**src/rtl/uart_rx.sv**
```systemverilog
// uart_rx: oversampling UART receiver.
// Finds each frame's start bit on the synchronised rx line and samples every
// bit at its centre. Framing (7/8 data bits, optional parity with selectable
// sense) and bit timing are runtime inputs, captured at the start of each frame.
// The received byte and its status flags are held for the processor until it
// acknowledges them with a single-cycle read pulse.

module uart_rx (
    input  logic        clock,
    input  logic        reset,
    input  logic [18:0] bit_period,
    input  logic        eight,
    input  logic        pen,
    input  logic        ohel,
    input  logic        rx,
    input  logic        read,
    output logic [7:0]  rx_data,
    output logic        rx_rdy,
    output logic        perr,
    output logic        ferr,
    output logic        ovf
);

    typedef enum logic [2:0] {
        IDLE   = 3'd0,
        START  = 3'd1,
        DATA   = 3'd2,
        PARITY = 3'd3,
        STOP   = 3'd4
    } state_t;

    // Two-flop synchroniser for the asynchronous serial input
    logic        rxMeta_q;
    logic        rxSync_q;

    // Receive state machine
    state_t      state_q, state_d;

    // Set once the line has been seen high in IDLE; a start edge is honoured only when set
    logic        armed_q, armed_d;

    // Framing configuration captured on entry to START
    logic        eightCfg_q, eightCfg_d;
    logic        penCfg_q, penCfg_d;
    logic        ohelCfg_q, ohelCfg_d;
    logic [18:0] periodCfg_q, periodCfg_d;

    // Bit timer and mid-bit sample strobe
    logic [18:0] bitCnt_q, bitCnt_d;
    logic [18:0] bitTarget;
    logic        smp;

    // Data bit index, assembled data and received parity bit
    logic [2:0]  bitIdx_q, bitIdx_d;
    logic [7:0]  shift_q, shift_d;
    logic        parity_q, parity_d;

    // Frame completion strobe and the values it loads
    logic        frameDone;
    logic [7:0]  frameData;
    logic        frameParityErr;

    // Processor-visible result registers
    logic [7:0]  data_q, data_d;
    logic        rdy_q, rdy_d;
    logic        perr_q, perr_d;
    logic        ferr_q, ferr_d;
    logic        ovf_q, ovf_d;

    // Synchronise rx into the clock domain; both stages reset to the idle-high level
    always_ff @(posedge clock) begin
        if (!reset) begin
            rxMeta_q <= 1'b1;
            rxSync_q <= 1'b1;
        end else begin
            rxMeta_q <= rx;
            rxSync_q <= rxMeta_q;
        end
    end

    // Bit timer compare: half a bit to reach the start-bit centre, a full bit thereafter
    always_comb begin
        bitTarget = periodCfg_q;
        if (state_q == START) begin
            bitTarget = {1'b0, periodCfg_q[18:1]};
        end
        smp = (state_q != IDLE) && (bitCnt_q == (bitTarget - 19'd1));
    end

    // Next-state logic for the receive FSM, timer, data capture and configuration latch
    always_comb begin
        state_d     = state_q;
        armed_d     = armed_q;
        eightCfg_d  = eightCfg_q;
        penCfg_d    = penCfg_q;
        ohelCfg_d   = ohelCfg_q;
        periodCfg_d = periodCfg_q;
        bitIdx_d    = bitIdx_q;
        shift_d     = shift_q;
        parity_d    = parity_q;
        frameDone   = 1'b0;

        case (state_q)
            IDLE: begin
                if (armed_q && !rxSync_q) begin
                    state_d     = START;
                    armed_d     = 1'b0;
                    eightCfg_d  = eight;
                    penCfg_d    = pen;
                    ohelCfg_d   = ohel;
                    periodCfg_d = bit_period;
                end else if (rxSync_q) begin
                    armed_d = 1'b1;
                end
            end

            START: begin
                if (smp) begin
                    if (rxSync_q) begin
                        state_d = IDLE;
                    end else begin
                        state_d  = DATA;
                        bitIdx_d = 3'd0;
                        shift_d  = 8'd0;
                    end
                end
            end

            DATA: begin
                if (smp) begin
                    shift_d[bitIdx_q] = rxSync_q;
                    if (bitIdx_q == (eightCfg_q ? 3'd7 : 3'd6)) begin
                        state_d = penCfg_q ? PARITY : STOP;
                    end else begin
                        bitIdx_d = bitIdx_q + 3'd1;
                    end
                end
            end

            PARITY: begin
                if (smp) begin
                    parity_d = rxSync_q;
                    state_d  = STOP;
                end
            end

            STOP: begin
                if (smp) begin
                    state_d   = IDLE;
                    frameDone = 1'b1;
                end
            end

            default: begin
                state_d = IDLE;
                armed_d = 1'b0;
            end
        endcase

        // The timer restarts on every strobe and every state entry and rests at zero in IDLE
        if ((state_q == IDLE) || smp || (state_d != state_q)) begin
            bitCnt_d = 19'd0;
        end else begin
            bitCnt_d = bitCnt_q + 19'd1;
        end
    end

    // Completed-frame byte and parity check; bit 7 never carries data in 7-bit mode
    always_comb begin
        frameData = shift_q;
        if (!eightCfg_q) begin
            frameData[7] = 1'b0;
        end
        frameParityErr = penCfg_q & ((^frameData ^ parity_q) != ohelCfg_q);
    end

    // Result registers: a completing frame takes priority over a read in the same cycle
    always_comb begin
        data_d = data_q;
        rdy_d  = rdy_q;
        perr_d = perr_q;
        ferr_d = ferr_q;
        ovf_d  = ovf_q;

        if (frameDone) begin
            data_d = frameData;
            rdy_d  = 1'b1;
            perr_d = frameParityErr;
            ferr_d = ~rxSync_q;
            if (read) begin
                ovf_d = 1'b0;
            end else if (rdy_q) begin
                ovf_d = 1'b1;
            end
        end else if (read) begin
            rdy_d  = 1'b0;
            perr_d = 1'b0;
            ferr_d = 1'b0;
            ovf_d  = 1'b0;
        end
    end

    // State, timer, capture and result registers with synchronous active-low reset
    always_ff @(posedge clock) begin
        if (!reset) begin
            state_q     <= IDLE;
            armed_q     <= 1'b0;
            eightCfg_q  <= 1'b0;
            penCfg_q    <= 1'b0;
            ohelCfg_q   <= 1'b0;
            periodCfg_q <= 19'd0;
            bitCnt_q    <= 19'd0;
            bitIdx_q    <= 3'd0;
            shift_q     <= 8'd0;
            parity_q    <= 1'b0;
            data_q      <= 8'd0;
            rdy_q       <= 1'b0;
            perr_q      <= 1'b0;
            ferr_q      <= 1'b0;
            ovf_q       <= 1'b0;
        end else begin
            state_q     <= state_d;
            armed_q     <= armed_d;
            eightCfg_q  <= eightCfg_d;
            penCfg_q    <= penCfg_d;
            ohelCfg_q   <= ohelCfg_d;
            periodCfg_q <= periodCfg_d;
            bitCnt_q    <= bitCnt_d;
            bitIdx_q    <= bitIdx_d;
            shift_q     <= shift_d;
            parity_q    <= parity_d;
            data_q      <= data_d;
            rdy_q       <= rdy_d;
            perr_q      <= perr_d;
            ferr_q      <= ferr_d;
            ovf_q       <= ovf_d;
        end
    end

    assign rx_data = data_q;
    assign rx_rdy  = rdy_q;
    assign perr    = perr_q;
    assign ferr    = ferr_q;
    assign ovf     = ovf_q;

endmodule

```
**config.mk**
```make
export PLATFORM = ihp-sg13g2
export DESIGN_NAME = uart_rx
export DESIGN_NICKNAME = d
export VERILOG_FILES = /design/src/rtl/uart_rx.sv
export SDC_FILE = /design/constraint.sdc
export NUM_CORES = 1
export LEC_CHECK = 0
export BUFFER_PORTS_ARGS = -buffer_cell sg13g2_buf_1
export CORE_MARGIN = 20
export CORE_UTILIZATION = 60
export CTS_CLUSTER_SIZE = 4
export DETAILED_ROUTE_END_ITERATION = 12
export PLACE_DENSITY = 0.81
export SYNTH_ARGS = -nofsm -noshare
export SYNTH_HDL_FRONTEND = slang
export SYNTH_SLANG_ARGS = --single-unit
```
**constraint.sdc**
```tcl
create_clock -name clock -period 2.3 [get_ports clock]
set_input_delay 0.115 -clock clock [delete_from_list [all_inputs] [get_ports clock]]
set_output_delay 0.115 -clock clock [all_outputs]
set_load 0.01 [all_outputs]
```
### Yosys cells after proc, flatten, opt, wreduce, memory -nomap -nowiden

Cells that the tools add are included.

* add/subtract/negate cells: 3
* $lt $le $gt $ge: 2
* eq/ne operators: 13
* mux-type cells: 36
* bitwise operators: 5
* reduce and logical (&&, ||, !) cells: 20

Operator list (count)
* 2-to-1 mux 3 bit: 11
* 2-to-1 mux 8 bit: 3
* adder 19 x 1 -> 19 bit (second input constant): 1
* == test 19 bit: 1
* 2-to-1 mux 19 bit: 1
* subtractor 19 x 1 -> 19 bit (second input constant): 1
* case mux 8 bit (2 select lines): 1
* case mux 3 bit (5 select lines): 1
* 2-to-1 mux 1 bit: 14
* bitwise mux 8 bit: 1
* != test 2 bit (second input constant): 4
* AND reduction 2 bit: 4
* XOR reduction 8 bit: 1
* == test 3 x 2 -> 1 bit (second input constant): 2
* case mux 3 bit (2 select lines): 1
* nonzero test 2 bit: 3
* AND reduction 5 bit: 1
* < comparator 3 x 4 -> 1 bit (second input constant): 1
* AND reduction 4 bit: 1
* OR reduction 4 bit: 1
* adder 3 x 1 -> 3 bit (second input constant): 1
* demux 1 bit (select 3 bit): 1
* == test 3 x 1 -> 1 bit (second input constant): 1
* == test 3 bit: 1
* other kinds (16): 21

* register bits after elaboration: 71
* bits of input ports: 26
* logic and storage cells: 96

### Depth between registers and ports, before layout

Gate-level depths: netlist of the first run.

* depth in word-level cells: 10
* mapped depth: 16

### Least setup slack after synthesis of the first run

Ideal clock, no wire load.

* path kind: reg2reg
* start point: register state_q[2]
* end point: register bitCnt_q[13]
* library setup time: 0.119 ns
* arrival: 1.923 ns
* data required time: 2.181 ns
* path slack: 0.257 ns
* stages on the path, launching flop included: 16
* period minus slack after synthesis: 2.043 ns
* path through: dfrbpq_1 buf_8 nand2b_2 o21ai_1 buf_2 and4_1 buf_2 mux2_1 a221oi_1 a21oi_2 or4_1 buf_4 o21ai_1 buf_2 buf_4 nor2_1

* word-level cells in the longest chain between the ends: 10
* elaborated cells on any way between the ends: 21
* those cells by class: 1 x add/sub; 6 x eq/ne; 8 x mux; 6 x reduce/logical

Ends and longest elaborated chain
* start, declared: RTL line 37 `state_t state_q, state_d;`
* start signal, assigned: RTL line 222 `state_q <= state_d;`
* == test 3 x 1 -> 1 bit: RTL line 84, 103
* 2-to-1 mux 19 bit: RTL line 84 `if (state_q == START) begin`
* subtractor 19 x 1 -> 19 bit: RTL line 87 `smp = (state_q != IDLE) && (bitCnt_q == (bitTarget - 19'd1));`
* == test 19 bit: RTL line 87
* logical AND 1 bit: RTL line 87
* 2-to-1 mux 3 bit, on equally long branches
* case mux 3 bit (5 select lines): RTL line 103 `case (state_q)`
* != test 3 bit: RTL line 161 `if ((state_q == IDLE) || smp || (state_d != state_q)) begin`
* logical OR 1 bit (*): RTL line 161
* OR reduction 2 bit (no source line) (*)
* end signal, assigned: RTL line 228 `bitCnt_q <= bitCnt_d;`
* end, declared: RTL line 49 `logic [18:0] bitCnt_q, bitCnt_d;`

Mark *: on every way between the ends. The rest lies on a longest branch, timed or not.
A chain may end at the register's enable or synchronous reset.

### Worst setup path in the final report of the first run

* start point: register state_q[0]
* end point: register perr_q (netlist: perr)

* word-level cells in the longest chain between the ends: 8
* elaborated cells on any way between the ends: 11
* those cells by class: 1 x add/sub; 3 x eq/ne; 4 x mux; 3 x reduce/logical

Ends and longest elaborated chain
* == test 3 x 1 -> 1 bit: RTL line 84
* 2-to-1 mux 19 bit: RTL line 84
* subtractor 19 x 1 -> 19 bit: RTL line 87
* == test 19 bit: RTL line 87
* logical AND 1 bit: RTL line 87
* 2-to-1 mux 1 bit: RTL line 148 `if (smp) begin`
* 2-to-1 mux 1 bit (*): RTL line 103
* 2-to-1 mux 1 bit / nonzero test 2 bit (equally long branches)
* end signal, assigned: RTL line 234 `perr_q <= perr_d;`
* end, declared: RTL line 66 `logic perr_q, perr_d;`

Marked as above.

==> results of run 1 <==
-- synthesized netlist by cell type (all sizes together) (14+ instances only) --
library cell / instances / area, sq um
nand2: 78 / 570
dfrbpq: 71 / 3480
nor2: 59 / 432
buf: 57 / 564
a21oi: 54 / 501
o21ai: 38 / 345
and2: 30 / 272
nand3: 29 / 263
xnor2: 27 / 392
nor3: 26 / 250
inv: 22 / 120
mux2: 17 / 308
a221oi: 15 / 218
xor2: 15 / 218
nor4: 14 / 152
-- placed cells by master, fill, tap and decap left out, drive strengths merged --
cell type	instances
buf	143
nand2	78
tiehi	71
dfrbpq	71
nor2	59
a21oi	54
o21ai	38
inv	31
and2	30
nand3	29
xnor2	27
nor3	26
dlygate4sd3	23
mux2	17
xor2	15
a221oi	15
nor4	14
nor2b	12
nand2b	12
a21o	11
nand4	10
or2	9
and3	9
a22oi	9
or4	8
and4	7
or3	5
nand3b	3
-- worst max path at each step --
stage          slack (ns)  depth (start not counted)       start      endpoint
5_1_grt             -0.04                         12  state_q[2]           ovf
6_report             0.08                         13  state_q[0]          perr
3_3_place_gp          0.1                         12  state_q[2]    rx_data[7]
4_1_cts              0.02                         12  state_q[0]   bitCnt_q[3]
2_1_floorplan        0.26                         15  state_q[2]  bitCnt_q[13]
3_5_place_dp         0.01                         13  state_q[2]   bitCnt_q[3]
-- tightest hold or removal path, delay by kind of cell --
| kind | cells | cell delay (ns) |
|---|---|---|
| AOI/OAI and AO/OA | 1 | 0.06 |
| and+or+nand+nor | 1 | 0.08 |
| buffers and inverters | 1 | 0.09 |
-- final cells by class --
class                   instances  area (sq um)
inverters                      22           122
multi-input cells             497          5050
flip-flops and latches         71          3480
repair buffers                149          1360
fillers                       667          3950
clock buffers                  17           392
tie cells                      71           515
clock inverters                 9          49.0
-- power by group through the flow --
stage          sequential, mW  combinational (mW)  clock [mW]
4_1_cts                  1.69               0.208       0.910
2_1_floorplan            1.70               0.144           0
5_1_grt                  1.69               0.253       0.959
6_report                 1.69               0.233       0.892
3_5_place_dp             1.71               0.183           0
3_3_place_gp             1.70               0.177           0
-- cells by family (layout without fill, tap and decap cells) --
group / count (synthesis) / after routing / share of synthesized area [%]
compound gates: 127 / 127 / 14.2
buf+inv: 79 / 197 / 7.45
xor+xnor: 42 / 42 / 6.64
flops: 71 / 71 / 37.9
mux: 17 / 17 / 3.36
simple gates: 311 / 311 / 30.4
other cells: 1 / 71 / 0.0791
-- stage by stage --
stage / setup WS (ns) / setup TNS (ns) / utilization (%) / area (sq um) / cells
after global routing: -0.0390 / -0.211 / 73.5 / 11000 / 836
after detailed placement: 0.0140 / 0 / 66.1 / 9870 / 761
final: 0.0784 / 0 / 73.5 / 11000 / 836
after floorplan: 0.257 / 0 / - / 9690 / 718
after global placement: 0.0955 / 0 / 66.1 / 9870 / 761
after CTS: 0.0183 / 0 / 71.6 / 10700 / 810
-- routing by layer --
metal	part of all wire, %	vias up	global-route usage, %
Metal4	6.2	2	0.103
Metal1	-	2581	-
Metal3	42	216	13.9
Metal5	0.071	-	0
Metal2	52	2355	25.1
-- state kept, by name, summed over array words and instances (netlist names) --
register	count
ohelCfg_q	1
ferr	1
parity_q	1
armed_q	1
perr	1
state_q	3
eightCfg_q	1
bitIdx_q	3
penCfg_q	1
rxSync_q	1
ovf	1
rx_rdy	1
bitCnt_q	19
shift_q	8
rxMeta_q	1
rx_data	8
periodCfg_q	19
-- what timing repair did --
item                                    CTS  global route
pin swaps                                 0            20
hold buffers                             23             0
setup buffers                             0            26
hold endpoints to repair                 23             0
gates resized for setup                   1            17
endpoints found under the setup margin    1            46
==> results by group, run 1 <==
Floorplanning
  – Die area: 26800 sq um
  – Die W: 164 microns
  – Die H: 164 microns
  – Core box area: 14900 sq um
  – N_taps: 0
  – Row cnt: 32
  – Ports: 38
  – Starting Density: a little over 60%

Cells and area
  – Area grow syn2layout: 19.5%
  – Diode count: 0
  – Fraction of layout cells with a size suffix above 1: 6.34%
  – Layout Nets: around 860

Power and ir drop
  – Comb power frac: 8.3%
  – VDD IR-drop max: 4.82 mV
  – Power Dens Cells: 256 nW/um^2
  – Seq pwr share: around three fifths
  – Lkg Pwr: between 300 and 400 nW
  – Switching power total: around 0.49 mW
  – Clk pwr share: 31.7%
  – Final Power: ~2.8 mW
  – Sw Ratio: between 15 and 20%
  – Internal power: 2.32 mW

Clock tree
  – CTS tree: done
  – Skew-Pair Late Insertion Delay: 0.34 ns
  – Root Buffer: buf_4
  – CTS max path bufs: 2
  – H-tree depth: 4
  – Sink Count: 71
  – CTS Buf Count: 17
  – Clk slew on worst S/H paths: about 0.040 ns

Global routing
  – Global-route wire length before repair: 29700 microns
  – Total congestion overflow: 0
  – Largest net degree at the start of global routing: 17
  – Initial antenna violation count: 0
  – Vias in the first global route: around 5000
  – Total GRT Usage: 9.43%

Placement
  – Port Buffers: 37
  – RePlAce Congestion: 0.509
  – Placed wire-length estimate: 13800 microns

Synth
  – Ys Warns: 1
  – Cell variety after synth: 35
  – #FFs+latches synth: about 70
  – Syn_area_per_cell: about 14 sq um
  – Netlist Area Pre-Place: 9180 sq um
  – Ys flop type: dfrbpq_1
  – Syn Inst Count: approximately 650
  – Sequential area share after synthesis: between 30% and 40%

Detailed routing
  – Metal2 Wirelength: 9590 microns
  – Drt total wl: around 18000 microns
  – DR vias: 5154
  – Vias per inst: 6.17
  – DR WL Metal3: between 7000 and 8000 microns
  – Routed Antenna Nets: 0
  – Drt first-iter violations: 374
  – Metal4 Wirelength: roughly 1100 microns
  – Drt pass-1 iters: 4
  – Average wire per standard cell: 22.0 microns
  – Remaining DRCs: 0

Setup path
  – Delay-heaviest family, CP: simple AND/OR/NAND/NOR gates
  – Worst EP arrival: 2.44 ns
  – Data required time of the worst path: 2.52 ns
  – Crit path kind: reg2reg
  – Crit path largest cell delay: ~0.23 ns
  – CP max-delay cell: and4_1
  – RR Startpoint: state_q[0]
  – Worst setup EP type: flop
  – R2r worst-path depth: 13
  – CP cell instances: buf_2 -> nand2b_2 -> o21ai_1 -> and4_1 -> buf_1 -> a22oi_1 -> or3_1 -> a221oi_1 -> and4_1 -> nand3_1 -> buf_4 -> buf_1 -> mux2_1
  – Crit path launch type: flop
  – CP bufs+invs: 4
  – Worst R2R End: perr
  – CP max FO: 6
  – Setup slack, reg-to-reg: 0.08 ns

STA
  – Worst slew pin tran: 0.393 ns
  – Shortest period the worst path allows: ~2.2 ns
  – Max Clock Freq: roughly 450 MHz
  – Slew margin rel.: a little over four fifths
  – Setup Viol. Count Final: 0
  – Final Hold Viols: 0
  – Max-fanout violation count: 1
  – Max Slew Vio Count: 0
  – Period utilization: 96.6%
  – Min Hold Slack: 0.0444 ns
  – Fin Clk Skew: roughly 0.011 ns

Min path
  – Worst hold endpoint: rx_rdy
  – HP Class: in2reg
  – Hold path startpoint: read
  – Hold Crit Depth: 3

Status
  – Outcome: complete, but fails checks
  – Failing checks: fanout limit

Job
  – Max-cap viol count: 0
Note: power is estimated with default switching activity, not from simulation.
==> inputs of run 2 (changes only) <==
--- a/config.mk
+++ b/config.mk
@@ -5,12 +5,13 @@
 export SDC_FILE = /design/constraint.sdc
 export NUM_CORES = 1
 export LEC_CHECK = 0
+export ABC_AREA = 1
 export BUFFER_PORTS_ARGS = -buffer_cell sg13g2_buf_1
 export CORE_MARGIN = 20
 export CORE_UTILIZATION = 60
 export CTS_CLUSTER_SIZE = 4
 export DETAILED_ROUTE_END_ITERATION = 12
-export PLACE_DENSITY = 0.81
+export PLACE_DENSITY = 0.82
 export SYNTH_ARGS = -nofsm -noshare
 export SYNTH_HDL_FRONTEND = slang
 export SYNTH_SLANG_ARGS = --single-unit
==> run 2 against run 1 <==
Cell count shrank 1.2%. Die area shrank 12%. Final area down 4.8%. Sequential share of layout area grew 1.6 points. Clock power is 5.7% higher. Combinational power up 64%. The run ends with fanout limit, setup timing unresolved. Largest cell class unchanged. Wire length decreased by 5.5%. Flip-flop and latch count did not move. Register-to-register slack got worse by 0.78 ns. Core utilization up 11 points. Fmax down 26%. Non-clock buffer count grew 37.
==> results by group, run 2 <==
Floorplanning
  – Ports: 38 (unchanged)
  – Starting Density: 62.3% (was 61.5%)
  – Row cnt: 29 (was 32)
  – Die W: 153 microns (was 164 microns)
  – Core box area: 12400 sq um (was 14900 sq um)
  – N_taps: 0 (unchanged)
  – Die area: 23500 sq um (was 26800 sq um)
  – Die H: 153 microns (was 164 microns)

Global routing
  – Metal2 GRT Util: 28.7% (was 25.1%)
  – Largest net degree at the start of global routing: 17 (unchanged)
  – Initial antenna violation count: 0 (unchanged)
  – Global-route wire length before repair: 27300 microns (was 29700 microns)
  – Total GRT Usage: 10.0% (was 9.43%)
  – Vias in the first global route: 4359 (was 4885)
  – Metal4 usage: 0.485% (was 0.103%)
  – GRT busiest layer: Metal2 (unchanged)
  – Total congestion overflow: 0 (unchanged)
  – Metal3 track demand over resource: 12.8% (was 13.9%)

STA
  – Max Clock Freq: 333 MHz (was 450 MHz)
  – RSZ-0062 raised after global routing: true
  – Slew margin rel.: 80.6% (was 84.3%)
  – Setup Viol. Count Final: 46 (was 0)
  – Fin Clk Skew: 0.00794 ns (was 0.0114 ns)
  – Max-fanout violation count: 1 (unchanged)
  – Setup slack after layout: -0.702 ns (was 0.0784 ns)
  – Worst slew pin tran: 0.487 ns (was 0.393 ns)
  – Max Slew Vio Count: 0 (unchanged)
  – Final Hold Viols: 0 (unchanged)
  – Shortest period the worst path allows: 3.00 ns (was 2.22 ns)
  – Period utilization: 131% (was 96.6%)

Synth
  – Synth top area share: 45.2% (was 37.9%)
  – Synth area leader: dfrbpq_1 (unchanged)
  – Sequential area share after synthesis: 45.2% (was 37.9%)
  – Cell variety after synth: 26 (was 35)
  – Syn Inst Count: 559 (was 648)
  – Syn_area_per_cell: 13.8 sq um (was 14.2 sq um)
  – Ys flop type: dfrbpq_1 (unchanged)
  – Ys Warns: 1 (unchanged)
  – #FFs+latches synth: 71 (unchanged)
  – Ranking of synthesized cells by area: dfrbpq_1 45%, nand2_1 12%, xnor2_1 6.2%, o21ai_1 5.9%, a21oi_1 5.8% (was dfrbpq_1 38%, nand2_1 6.1%, a21oi_1 5.1%, nor2_1 4.6%, xnor2_1 4.3%)
  – Netlist Area Pre-Place: 7700 sq um (was 9180 sq um)
  – Synth top cells by count: 125 x nand2_1, 71 x dfrbpq_1, 66 x inv_1 (was 77 x nand2_1, 71 x dfrbpq_1, 58 x nor2_1)
  – Top-count cell post-synth: nand2_1 (unchanged)

Detailed routing
  – Drt pass-1 iters: 4 (unchanged)
  – Drt first-iter violations: 453 (was 374)
  – Remaining DRCs: 0 (unchanged)
  – Average wire per standard cell: 21.1 microns (was 22.0 microns)
  – DR vias: 4664 (was 5154)
  – Drt total wl: 17400 microns (was 18400 microns)
  – Vias per inst: 5.65 (was 6.17)
  – Routed Antenna Nets: 0 (unchanged)

Min path
  – Hold Crit Depth: 3 (unchanged)
  – Hold path startpoint: reset (was read)
  – HP Class: in2reg (unchanged)

Clock tree
  – Sink Count: 71 (unchanged)
  – CTS tree: done (unchanged)
  – CTS max path bufs: 2 (unchanged)
  – Clk slew on worst S/H paths: 0.04 ns (about the same)
  – Root Buffer: buf_4 (unchanged)
  – CTS Buf Count: 17 (unchanged)
  – H-tree depth: 4 (unchanged)
  – Skew-Pair Late Insertion Delay: 0.34 ns (about the same)

Setup path
  – Crit path largest cell delay: 0.20 ns (was 0.23 ns)
  – Setup slack, reg-to-reg: -0.70 ns (was 0.08 ns)
  – Worst EP arrival: 3.21 ns (was 2.44 ns)
  – R2r worst-path depth: 24 (was 13)
  – CP max FO: 8 (was 6)
  – Worst setup path end: bitCnt_q[10] (was perr)
  – CP startpoint: state_q[1] (was state_q[0])
  – Data required time of the worst path: 2.51 ns (was 2.52 ns)
  – Crit path kind: reg2reg (unchanged)
  – Worst setup EP type: flop (unchanged)
  – Crit path launch type: flop (unchanged)
  – CP max-delay cell: dfrbpq_2 (was and4_1)
  – CP cell instances: inv_4 -> nand3_1 -> buf_8 -> o21ai_1 -> buf_1 -> nand4_1 -> buf_1 -> nor3_2 -> nand4_1 -> buf_2 -> nor3_2 -> nand3_1 -> nand2_1 -> nand2_2 -> nand2_2 -> nand3_1 -> nor2b_2 -> nand3_1 -> nor2_2 -> nand3_1 -> o21ai_1 -> o21ai_1 -> buf_2 -> nor2_2 (was buf_2 -> nand2b_2 -> o21ai_1 -> and4_1 -> buf_1 -> a22oi_1 -> or3_1 -> a221oi_1 -> and4_1 -> nand3_1 -> buf_4 -> buf_1 -> mux2_1)
  – Worst R2R End: bitCnt_q[10] (was perr)
  – RR Startpoint: state_q[1] (was state_q[0])
  – Cell mode on critical path: nand3_1

Power and ir drop
  – Comb power frac: 12.6% (was 8.3%)
  – Power Dens Cells: 289 nW/um^2 (was 256 nW/um^2)
  – VDD IR-drop max: 13.3 mV (was 4.82 mV)
  – Lkg Pwr: 205 nW (was 310 nW)
  – Final Power: 3.02 mW (was 2.81 mW)
  – Switching power total: 0.590 mW (was 0.494 mW)
  – Sw Ratio: 19.6% (was 17.6%)
  – Internal power: 2.43 mW (was 2.32 mW)
  – Clk pwr share: 31.2% (was 31.7%)
  – Seq pwr share: 56.1% (was 60.0%)

Cells and area
  – Regs by FF count: bitCnt_q x19, periodCfg_q x19 (unchanged)
  – Layout Nets: 839 (was 855)
  – Commonest non-fill, non-tap cells in the layout: 150 x buf_1, 95 x nand2_1, 73 x inv_1 (was 106 x buf_1, 77 x nand2_1, 71 x tiehi)
  – Post-route insts no fill: 826 (was 836)
  – Area grow syn2layout: 35.5% (was 19.5%)
  – Diode count: 0 (unchanged)
  – Fraction of layout cells with a size suffix above 1: 15.0% (was 6.34%)
  – Most common cell after layout, fill and taps aside: buf_1 (unchanged)
  – Core Util, Final: 84.4% (was 73.5%)

Placement
  – DP Worst Slack: -0.516 ns (was 0.0140 ns)
  – RePlAce Congestion: 0.508 (was 0.509)
  – Placed cells: 738 (was 761)
  – Port Buffers: 37 (unchanged)
  – Placed wire-length estimate: 11000 microns (was 13800 microns)

Job
  – Max-cap viol count: 0 (unchanged)

Status
  – Outcome: complete, but fails checks (unchanged)
  – Failing checks: fanout limit, setup timing (was fanout limit)
## run 2: cell count changes after synthesis, moves of 12 or more
cell,change
nand2_1,+48
nor3_1,-14
o21ai_1,+12
buf_1,-16
mux2_1,-17
nor2_2,+12
nor2_1,-23
inv_1,+44
buf_2,-13
nor4_1,-13
a221oi_1,-15
and2_1,-30
## run 2: routing by layer
| metal | vias to the layer above | share of wire [%] | wire [microns] |
|---|---|---|---|
| Metal3 | 247 | 35 | 6070 |
| Metal1 | 2288 | - | - |
| Metal2 | 2126 | 57 | 9940 |
| Metal5 | - | 0.098 | 17 |
| Metal4 | 3 | 7.8 | 1360 |
## run 2: worst min-delay path by stage
| stage | end | slack [ns] |
|---|---|---|
| 2_1_floorplan | ovf | 0.17 |
| 3_3_place_gp | ovf | 0.25 |
| 3_5_place_dp | ovf | 0.25 |
| 4_1_cts | periodCfg_q[4] | 0.007 |
| 5_1_grt | state_q[0] | 0.04 |
| 6_report | state_q[0] | 0.05 |
## run 2: timing repair
item,4_1_cts,5_1_grt
pin swaps,24,27
setup buffers,26,12
hold buffers,23,1
gates cloned,0,0
endpoints found under the setup margin,46,46
resized for setup,28,21
hold endpoints to repair,23,1
## run 2: cell type report
cell class | instances | area [sq um]
Multi-Input combinational cell | 396 | 3820
Sequential cell | 71 | 3480
Fill cell | 422 | 1930
Timing Repair Buffer | 186 | 1740
Tie cell | 71 | 515
Clock buffer | 23 | 435
Inverter | 70 | 403
Clock inverter | 9 | 49.0
## run 2: cells by family (layout without fill, tap and decap cells)
logic type,after synthesis,in the layout,share of synthesized area (%)
xor gates and xnor gates,37,37,6.97
buffers and inverters,91,288,8.20
AOI/OAI and AO/OA,99,99,11.7
other,1,71,0.0942
DFF,71,71,45.2
and+or+nand+nor,260,260,27.9
## run 2: through the flow
stage	area, sq um	TNS, ns	hold WS, ns
after detailed placement	9110	-21.45	0.248
final	10400	-29.57	0.0544
after global routing	10400	-36.14	0.0398
after CTS	10300	-19.00	0.00712
after floorplan	8320	-4.99	0.174
after global placement	9110	-12.98	0.247
## run 2: power by group through the flow
stage	registers, mW	clock network [mW]	logic (mW)
after global placement	1.71	0	0.265
final	1.69	0.943	0.381
after CTS	1.69	0.938	0.337
after floorplan	1.71	0	0.192
after global routing	1.69	1.00	0.415
after detailed placement	1.71	0	0.278
## run 2: worst max-delay path: cells and delay by family, from the launching register on
family	cells	cell delay, ns
flip-flops	1	0.20
AND/OR/NAND/NOR	15	1.61
buffers and inverters	6	0.63
AO/OA/AOI/OAI	3	0.42
==> inputs of run 3 (changes only) <==
--- a/config.mk
+++ b/config.mk
@@ -6,12 +6,13 @@
 export NUM_CORES = 1
 export LEC_CHECK = 0
 export ABC_AREA = 1
-export BUFFER_PORTS_ARGS = -buffer_cell sg13g2_buf_1
+export BUFFER_PORTS_ARGS = -buffer_cell sg13g2_buf_2
 export CORE_MARGIN = 20
 export CORE_UTILIZATION = 60
 export CTS_CLUSTER_SIZE = 4
 export DETAILED_ROUTE_END_ITERATION = 12
 export PLACE_DENSITY = 0.82
+export REMOVE_ABC_BUFFERS = 1
 export SYNTH_ARGS = -nofsm -noshare
 export SYNTH_HDL_FRONTEND = slang
 export SYNTH_SLANG_ARGS = --single-unit
==> run 3 against run 2 <==
The run still ends with fanout limit, setup timing unresolved. Wire length is 3.9% lower. Power is 1.9% lower. Die area stayed put. Largest cell class unchanged. Largest power group unchanged.
==> results by group, run 3 (synthesis gave the netlist of run 2 again) <==
Floorplanning
  – Die W: 153 microns (unchanged)
  – Die H: 153 microns (unchanged)
  – Die area: 23500 sq um (unchanged)
  – N_taps: 0 (unchanged)
  – Row cnt: 29 (unchanged)
  – Starting Density: 62.3% (unchanged)
  – Core box area: 12400 sq um (unchanged)
  – Ports: 38 (unchanged)

Cells and area
  – Fraction of layout cells with a size suffix above 1: 18.2% (was 15.0%)
  – Core Util, Final: 84.2% (was 84.4%)
  – Diode count: 0 (unchanged)
  – Layout Nets: 842 (was 839)
  – Layout Cell Area excl Fill: 10400 sq um (about the same)
  – Commonest non-fill, non-tap cells in the layout: 109 x buf_1, 101 x nand2_1, 73 x inv_1 (was 150 x buf_1, 95 x nand2_1, 73 x inv_1)
  – Regs by FF count: bitCnt_q x19, periodCfg_q x19 (unchanged)
  – # fillers: 431 (was 422)
  – Most common cell after layout, fill and taps aside: buf_1 (unchanged)
  – Area grow syn2layout: 35.2% (was 35.5%)

STA
  – Max-fanout violation count: 1 (unchanged)
  – Final Hold Viols: 0 (unchanged)
  – Fin Clk Skew: 0.00540 ns (was 0.00794 ns)
  – Period utilization: 122% (was 131%)
  – Shortest period the worst path allows: 2.82 ns (was 3.00 ns)
  – Min Hold Slack: 0.0241 ns (was 0.0544 ns)
  – Worst slew pin tran: 0.553 ns (was 0.487 ns)
  – Max Clock Freq: 355 MHz (was 333 MHz)
  – Max Slew Vio Count: 0 (unchanged)
  – RSZ-0062 raised after global routing: true (unchanged)
  – Setup slack after layout: -0.515 ns (was -0.702 ns)
  – Slew margin rel.: 77.9% (was 80.6%)
  – TNS Setup: -21.65 ns (was -29.57 ns)
  – Setup Viol. Count Final: 46 (unchanged)

Detailed routing
  – Average wire per standard cell: 20.3 microns (was 21.1 microns)
  – Drt pass-1 iters: 4 (unchanged)
  – Vias per inst: 5.45 (was 5.65)
  – Drt first-iter violations: 382 (was 453)
  – Drt total wl: 16700 microns (was 17400 microns)
  – Metal4 Wirelength: 1190 microns (was 1360 microns)
  – Metal2 Wirelength: 9610 microns (was 9940 microns)
  – DR WL Metal3: 5920 microns (was 6070 microns)
  – DR vias: 4487 (was 4664)
  – Remaining DRCs: 0 (unchanged)
  – Routed Antenna Nets: 0 (unchanged)

Clock tree
  – Sink Count: 71 (unchanged)
  – CTS tree: done (unchanged)
  – H-tree depth: 4 (unchanged)
  – Root Buffer: buf_4 (unchanged)
  – Clk slew on worst S/H paths: 0.03 ns (was 0.04 ns)
  – CTS max path bufs: 2 (unchanged)
  – Skew-Pair Late Insertion Delay: 0.34 ns (about the same)
  – CTS Buf Count: 17 (unchanged)

Job
  – Max-cap viol count: 0 (unchanged)

Placement
  – Placed wire-length estimate: 11200 microns (was 11000 microns)
  – Port Buffers: 37 (unchanged)
  – DP Worst Slack: -0.486 ns (was -0.516 ns)
  – Post-DP Area: 9100 sq um (was 9110 sq um)
  – RePlAce Congestion: 0.496 (was 0.508)

Global routing
  – Initial antenna violation count: 0 (unchanged)
  – Global-route wire length before repair: 26100 microns (was 27300 microns)
  – Total GRT Usage: 9.56% (was 10.0%)
  – Largest net degree at the start of global routing: 17 (unchanged)
  – Total congestion overflow: 0 (unchanged)
  – Vias in the first global route: 4280 (was 4359)

Min path
  – HP Class: in2reg (unchanged)

Status
  – Outcome: complete, but fails checks (unchanged)
  – Failing checks: fanout limit, setup timing (unchanged)

Setup path
  – Worst EP arrival: 3.03 ns (was 3.21 ns)
  – Data required time of the worst path: 2.51 ns (about the same)
  – Crit path kind: reg2reg (unchanged)
  – Crit path launch type: flop (unchanged)
  – Worst setup EP type: flop (unchanged)
  – CP max FO: 8 (unchanged)

Power and ir drop
  – Power Dens Cells: 284 nW/um^2 (was 289 nW/um^2)
  – Lkg Pwr: 204 nW (was 205 nW)
  – VDD IR-drop max: 4.73 mV (was 13.3 mV)
==> run 3: power breakdown <==
group | internal, mW | switching (mW)
combinational | 0.174 | 0.196
sequential | 1.69 | 0.00610
clock | 0.536 | 0.361
total | 2.40 | 0.563
==> run 3: final cells by class <==
| class | instances | area (sq um) | area share, % |
|---|---|---|---|
| Sequential cell | 71 | 3480 | 33.4 |
| Timing Repair Buffer | 189 | 1800 | 17.3 |
| Clock inverter | 9 | 49.0 | 0.471 |
| Inverter | 70 | 403 | 3.87 |
| Multi-Input combinational cell | 396 | 3770 | 36.2 |
| Clock buffer | 17 | 392 | 3.76 |
| Tie cell | 71 | 515 | 4.95 |
==> run 3: routing by layer <==
metal,vias up,share of wire (%),global-route usage (%)
Metal3,204,35,12.5
Metal2,1994,57,27.1
Metal4,2,7.1,0.466
Metal5,-,0.060,0
Metal1,2287,-,-
==> run 3: through the flow <==
stage | cells | total power [mW]
2_1_floorplan | 608 | 1.89
3_3_place_gp | 743 | 1.98
3_5_place_dp | 743 | 1.99
4_1_cts | 812 | 2.93
5_1_grt | 823 | 3.06
6_report | 823 | 2.96
==> run 3: critical path, stage by stage, from the launching register on <==
cell and delay (ns):
dfrbpq_1 0.18, buf_2 0.09, inv_4 0.03, nor2_2 0.05, buf_2 0.09, buf_1 0.07
nand3_1 0.06, nand2_2 0.07, nor2_2 0.08, nand4_1 0.18, nor3_2 0.13, nand4_1 0.10
buf_2 0.11, nor3_2 0.12, nand3_1 0.18, nand2_1 0.09, nand3_1 0.10, nand2_1 0.06
nor2b_2 0.11, nand3_1 0.10, nor2_2 0.12, nand3_1 0.12, o21ai_1 0.08, o21ai_1 0.15
buf_4 0.15, nor2_2 0.06
==> run 3: final timing paths <==
| kind | from | endpoint | slack [ns] | depth (start not counted) |
|---|---|---|---|---|
| worst min-delay path | bit_period[5] | periodCfg_q[5] | 0.02 | 3 |
| worst min register to register | rxMeta_q | rxSync_q | 0.28 | 1 |
| worst max register to register | state_q[0] | bitCnt_q[9] | -0.52 | 25 |
| worst max-delay path | state_q[0] | bitCnt_q[9] | -0.52 | 25 |
==> run 3: what timing repair did <==
| action | in CTS | in global routing |
|---|---|---|
| setup buffers | 23 | 14 |
| hold buffers | 22 | 1 |
| setup endpoints to repair | 46 | 46 |
| endpoints found under the hold margin | 22 | 1 |
| gates resized for setup | 25 | 33 |
| pin swaps | 23 | 44 |
